==> src/rtl/mul_div_unit.sv <==
// RV32M multiply/divide unit for the EX stage: single-cycle multiply and divide
// special cases, 32-cycle restoring divide for everything else.
module mul_div_unit (
    input  logic        clk,
    input  logic        rst,
    input  logic        start,
    input  logic        kill,
    input  logic [2:0]  funct3,
    input  logic [31:0] op_a,
    input  logic [31:0] op_b,
    output logic        busy,
    output logic        done,
    output logic [31:0] result
);

    typedef enum logic [1:0] {IDLE, DIV_RUN, DONE} state_t;

    state_t      state, state_next;
    logic [4:0]  cnt;
    logic        rem_op_q;
    logic        neg_q, neg_r;
    logic [31:0] a_q, b_q;
    logic [32:0] rem_q;

    logic        a_signed, b_signed, a_neg, b_neg;
    logic        is_div, div_zero, overflow, div_iterate;
    logic [63:0] a_ext, b_ext, prod;
    logic [31:0] mul_res, special_res, a_mag, b_mag;
    logic [33:0] shifted;
    logic [32:0] sub, rem_next;
    logic        take;
    logic [31:0] quo_next, quo_fix, rem_fix, div_res;

    // Operand decode and the single-cycle paths, evaluated on the accept cycle
    assign a_signed = (funct3 == 3'b001) || (funct3 == 3'b010) ||
                      (funct3 == 3'b100) || (funct3 == 3'b110);
    assign b_signed = (funct3 == 3'b001) || (funct3 == 3'b100) || (funct3 == 3'b110);
    assign a_neg    = a_signed & op_a[31];
    assign b_neg    = b_signed & op_b[31];
    assign a_ext    = {{32{a_neg}}, op_a};
    assign b_ext    = {{32{b_neg}}, op_b};
    assign prod     = a_ext * b_ext;
    assign mul_res  = (funct3 == 3'b000) ? prod[31:0] : prod[63:32];

    assign is_div      = funct3[2];
    assign div_zero    = (op_b == 32'd0);
    assign overflow    = ~funct3[0] && (op_a == 32'h8000_0000) && (op_b == 32'hFFFF_FFFF);
    assign div_iterate = is_div && !div_zero && !overflow;
    assign special_res = div_zero ? (funct3[1] ? op_a : 32'hFFFF_FFFF)
                                  : (funct3[1] ? 32'd0 : 32'h8000_0000);
    assign a_mag       = a_neg ? -op_a : op_a;
    assign b_mag       = b_neg ? -op_b : op_b;

    // One restoring step: a_q shifts the dividend out MSB first and the quotient in
    assign shifted  = {rem_q, a_q[31]};
    assign take     = (shifted >= {2'b00, b_q});
    assign sub      = shifted[32:0] - {1'b0, b_q};
    assign rem_next = take ? sub : shifted[32:0];
    assign quo_next = {a_q[30:0], take};
    assign quo_fix  = neg_q ? -quo_next : quo_next;
    assign rem_fix  = neg_r ? -rem_next[31:0] : rem_next[31:0];
    assign div_res  = rem_op_q ? rem_fix : quo_fix;

    always_comb begin
        state_next = state;
        busy       = (state != IDLE);
        done       = 1'b0;
        case (state)
            IDLE: begin
                if (start && !kill)
                    state_next = div_iterate ? DIV_RUN : DONE;
            end
            DIV_RUN: begin
                if (kill)
                    state_next = IDLE;
                else if (cnt == 5'd31)
                    state_next = DONE;
            end
            DONE: begin
                done       = !kill;
                state_next = IDLE;
            end
            default: state_next = IDLE;
        endcase
    end

    // result is only written on the edge entering DONE, so a kill never corrupts it
    always_ff @(posedge clk or posedge rst) begin
        if (rst) begin
            state    <= IDLE;
            cnt      <= 5'd0;
            rem_op_q <= 1'b0;
            neg_q    <= 1'b0;
            neg_r    <= 1'b0;
            a_q      <= 32'd0;
            b_q      <= 32'd0;
            rem_q    <= 33'd0;
            result   <= 32'd0;
        end else begin
            state <= state_next;
            case (state)
                IDLE: begin
                    if (start && !kill) begin
                        rem_op_q <= funct3[1];
                        cnt      <= 5'd0;
                        rem_q    <= 33'd0;
                        if (div_iterate) begin
                            a_q   <= a_mag;
                            b_q   <= b_mag;
                            neg_q <= a_neg ^ b_neg;
                            neg_r <= a_neg;
                        end else begin
                            a_q    <= op_a;
                            b_q    <= op_b;
                            neg_q  <= 1'b0;
                            neg_r  <= 1'b0;
                            result <= is_div ? special_res : mul_res;
                        end
                    end
                end
                DIV_RUN: begin
                    if (!kill) begin
                        a_q   <= quo_next;
                        rem_q <= rem_next;
                        cnt   <= cnt + 5'd1;
                        if (cnt == 5'd31)
                            result <= div_res;
                    end
                end
                default: ;
            endcase
        end
    end

endmodule

==> config.mk <==
export PLATFORM = ihp-sg13g2
export DESIGN_NAME = mul_div_unit
export DESIGN_NICKNAME = d
export VERILOG_FILES = /design/src/rtl/mul_div_unit.sv
export SDC_FILE = /design/constraint.sdc
export NUM_CORES = 2
export LEC_CHECK = 0
export BUFFER_PORTS_ARGS = -buffer_cell sg13g2_buf_2
export CORE_ASPECT_RATIO = 0.9
export CORE_UTILIZATION = 40
export CTS_CLUSTER_DIAMETER = 200
export CTS_CLUSTER_SIZE = 8
export DETAILED_ROUTE_END_ITERATION = 7
export GPL_TIMING_DRIVEN = 0
export PLACE_DENSITY_LB_ADDON = 0.15
export REMOVE_ABC_BUFFERS = 1
export SYNTH_ARGS = -nofsm -noshare
export SYNTH_HDL_FRONTEND = slang
export SYNTH_SLANG_ARGS = --single-unit
==> constraint.sdc <==
create_clock -name clk -period 11 [get_ports clk]
set_input_delay 0.55 -clock clk [delete_from_list [all_inputs] [get_ports clk]]
set_output_delay 0.55 -clock clk [all_outputs]
set_load 0.01 [all_outputs]
==> impl_summary.md <==
Status
The run finished, with violations left. The checks that failed: max-fanout violations.

Clock network
The total number of clock tree sinks is 139. The clock latency of the later-clocked register in the worst-skew pair is 0.31 ns. After clock tree synthesis, the clock-pin slew on the worst setup and hold paths is 0.02 ns. The clock buffer count from CTS is 49. The H-tree was split into 5 levels. The CTS tree is built. In this run, post-CTS repair resized a total of 0 instances. The tree is rooted in a buf_16. After clock tree synthesis, the flow added hold-fix buffers numbering 0. After clock tree synthesis, the setup repair step added 0 buffers.

The maximum clock insertion buffer count is 3.

Global route
Summed over all layers, the global routing overflow is 0. The via count of the first global-routing pass is 74,000. The first-pass GRT wire length is 597,000 um. Entering global routing, the biggest net connects 17 pins. The global routing usage summed across all routing layers is 14.3%.

The number of antenna violations at the first check in global routing came to 24.

Synthesis
The portion of synthesized cell area occupied by the leading cell type is 19.7%. The commonest cells after synthesis are nand2_1 (1,900), xnor2_1 (1,767), o21ai_1 (1,309). The post-synthesis average cell area is 10.8 um^2.

The library cell with the highest instance count after synthesis is nand2_1. The sequential fraction of the synthesis area is 5.23%. The number of different library cells used by synthesis comes to 37. The commonest register cell after synthesis is dfrbpq_1. After synthesis, the cell types taking the most area are xnor2_1 (20%), nand2_1 (11%), o21ai_1 (9.1%). In the synthesized netlist, the number of instances is 12,100. Counting flops and latches in the post-synthesis netlist gives 139.

The library cell with the largest summed area after synthesis is xnor2_1. For this run, the number of Yosys warnings is 1. In this run the cell area of the synthesized design comes to 130,000 um^2.

Worst setup path
The worst setup path is captured at a flip-flop. The required time of the worst setup path is 11.16 ns. The kind of cell with the highest combined delay on the critical path is compound AO/OA/AOI/OAI gates.

The most frequent cell on the critical path is a21oi_1. The worst reg-to-reg path cell count is 32. The number of buffer and inverter stages on the critical path is 5. The maximum cell stage delay along the critical path is 0.52 ns. The arrival time of the worst setup path is 8.22 ns. The worst register-to-register path ends at result[30]$_DFFE_PP0P_. The kind of critical path is in -> reg. For this design, the slowest cell found on the critical path is buf_1.

The logic depth of the worst setup path including buffers is 34. The startpoint identified for the worst register-to-register timing path is a_q[31]$_DFFE_PP0P_. The reg-to-reg setup timing slack is 5.23 ns. Of all nets on the critical path, the largest fanout is 8. The startpoint type of the worst setup path is a primary input.

Min path
The end of the worst hold path is result[1]$_DFFE_PP0P_. The origin of the worst min-delay path is result[1]$_DFFE_PP0P_. Along the worst hold path, the cell count comes to 2. The tightest min-delay check is of the reg -> reg type.

Routing
For this block, the via count after detailed routing is 81,400. After detailed routing, the number of vias per cell comes to 7.03. The count of TritonRoute iterations in the first routing pass is 5. The wire length on Metal4 is 38,600 um. The total length of routed Metal3 wires is 199,000 um.

The Metal2 wire length is 184,000 um. In this run, the number of DRC markers left after iteration 0 of detailed routing was 6,896. Summed over all layers, the routed wires come to 427,000 um.

The count of nets left with antenna violations once routing finished came out at 0. After detailed routing, the average wire length per cell comes to 36.8 um. The residual DRC count is 0.

Floorplan
The total I/O pin count is 105. The floorplan die area is 367,000 um^2. The total number of tap cells is 0.

The overall die width is 637 um. From bottom edge to top edge, the die measures 576 um. The area of the core region is 323,000 um^2. For this configuration, the core starts out at a cell density of 40.4%. The number of standard-cell rows in the floorplan is 142.

STA
The final period utilization is 73.2%. For the pin with the worst max-slew slack, the measured transition is 0.963 ns. The worst slew margin relative to its limit is 61.6%. The clock skew is 0.0245 ns. The final worst hold slack is 0.276 ns. The final number of hold-violating endpoints was 0. Adding up every negative setup slack in the final design gives 0 ns. Setup repair after global routing left no endpoint under its margin.

The number of slew-limit violations in the final report was 0. The number of endpoints failing setup at the final stage is 0. The max-fanout violation count came to 2. After layout, the minimum clock period comes to 8.05 ns. The maximum achievable frequency is 124 MHz.

Layout
The post-layout net count is 11,600. The area growth from synthesis to final layout is -5.93%. The number of filler cells placed in the layout is 21,900. The count of cells in the finished layout, fillers not included, comes to 11,600. Cells with a size suffix above 1 make up 1.53% of the layout.

Place
In this run the tool buffered the top-level ports with 104 buffer cells. The half-perimeter wire length after detailed placement is 372,000 um. The weighted congestion reported at the end of routability-driven placement is 0.492. The instance count after placement with tap cells included is 11,500.

Run
The count of max-cap constraint violations is 0.
## worst reg2reg max path: cells and delay by family, from the launching register on
kind	cells	stage delay [ns]
flip-flops	1	0.28
buffers and inverters	2	0.48
XOR/XNOR	2	0.27
AND/OR/NAND/NOR	16	2.63
AO/OA/AOI/OAI	12	1.96
## kinds of logic (layout without fill, tap and decap cells)
| logic type | Yosys count | in the layout | synth area share, % |
|---|---|---|---|
| XOR/XNOR | 2334 | 2334 | 26.0 |
| AO/OA/AOI/OAI | 2836 | 2836 | 21.7 |
| AND/OR/NAND/NOR | 4746 | 4746 | 30.9 |
| buffers and inverters | 1951 | 1455 | 15.3 |
| flip-flops | 139 | 139 | 5.23 |
| multiplexers | 68 | 68 | 0.947 |
| other | 0 | 13 | 0 |
## area by class of cell
cell class	instances	area [um^2]	area share, %
timing repair buffer	1108	8230	6.71
clock inverter	11	59.9	0.0488
clock buffer	49	2220	1.81
sequential	139	6810	5.56
multi-input combinational	9984	104000	84.5
antenna	13	70.8	0.0577
inverter	287	1560	1.28
## layer usage
metal	up-vias	part of all wire, %	global-route usage [%]
Metal5	-	1.4	0.441
Metal4	196	9.0	1.38
Metal3	4151	47	24.8
Metal2	38300	43	31.2
Metal1	38800	-	-
## worst max path at each step
stage / end / startpoint / slack (ns)
after global routing: result[18]$_DFFE_PP0P_ / op_a[15] / 2.44
after floorplan: result[29]$_DFFE_PP0P_ / funct3[2] / 4.68
final: result[18]$_DFFE_PP0P_ / op_a[15] / 2.95
after detailed placement: result[18]$_DFFE_PP0P_ / op_a[15] / 2.85
after global placement: result[26]$_DFFE_PP0P_ / funct3[2] / 0.62
after CTS: result[18]$_DFFE_PP0P_ / op_a[15] / 3.16
## stage by stage
| step | utilization, % | setup slack, ns | area, um^2 |
|---|---|---|---|
| floorplan | - | 4.68 | 112000 |
| global placement | 35.0 | 0.624 | 113000 |
| detailed placement | 37.3 | 2.85 | 120000 |
| CTS | 38.0 | 3.16 | 123000 |
| global route | 38.0 | 2.44 | 123000 |
| finish | 38.0 | 2.95 | 123000 |
## layout by cell type, fill, tap and decap left out, types with 194 or more instances in the layout
cell,netlist,layout
o21ai_1,1309,1309
inv_1,286,297
and2_1,319,319
nor3_1,194,194
or2_1,238,238
nand3_1,262,262
a22oi_1,345,345
nor2_1,777,777
nand2b_1,222,222
a21o_1,294,294
a21oi_1,726,726
nand4_1,317,317
nand2_1,1900,1900
xnor2_1,1767,1767
buf_1,988,1004
xor2_1,567,567
## flip-flops by register name, indices dropped and copies added, names as in the netlist
register  cells
a_q          32
b_q          32
cnt           5
neg_q         1
neg_r         1
rem_op_q      1
rem_q        33
result       32
state         2
Power is not shown: default switching activity piles up to over one toggle a cycle in this logic, so the estimate is an artifact.
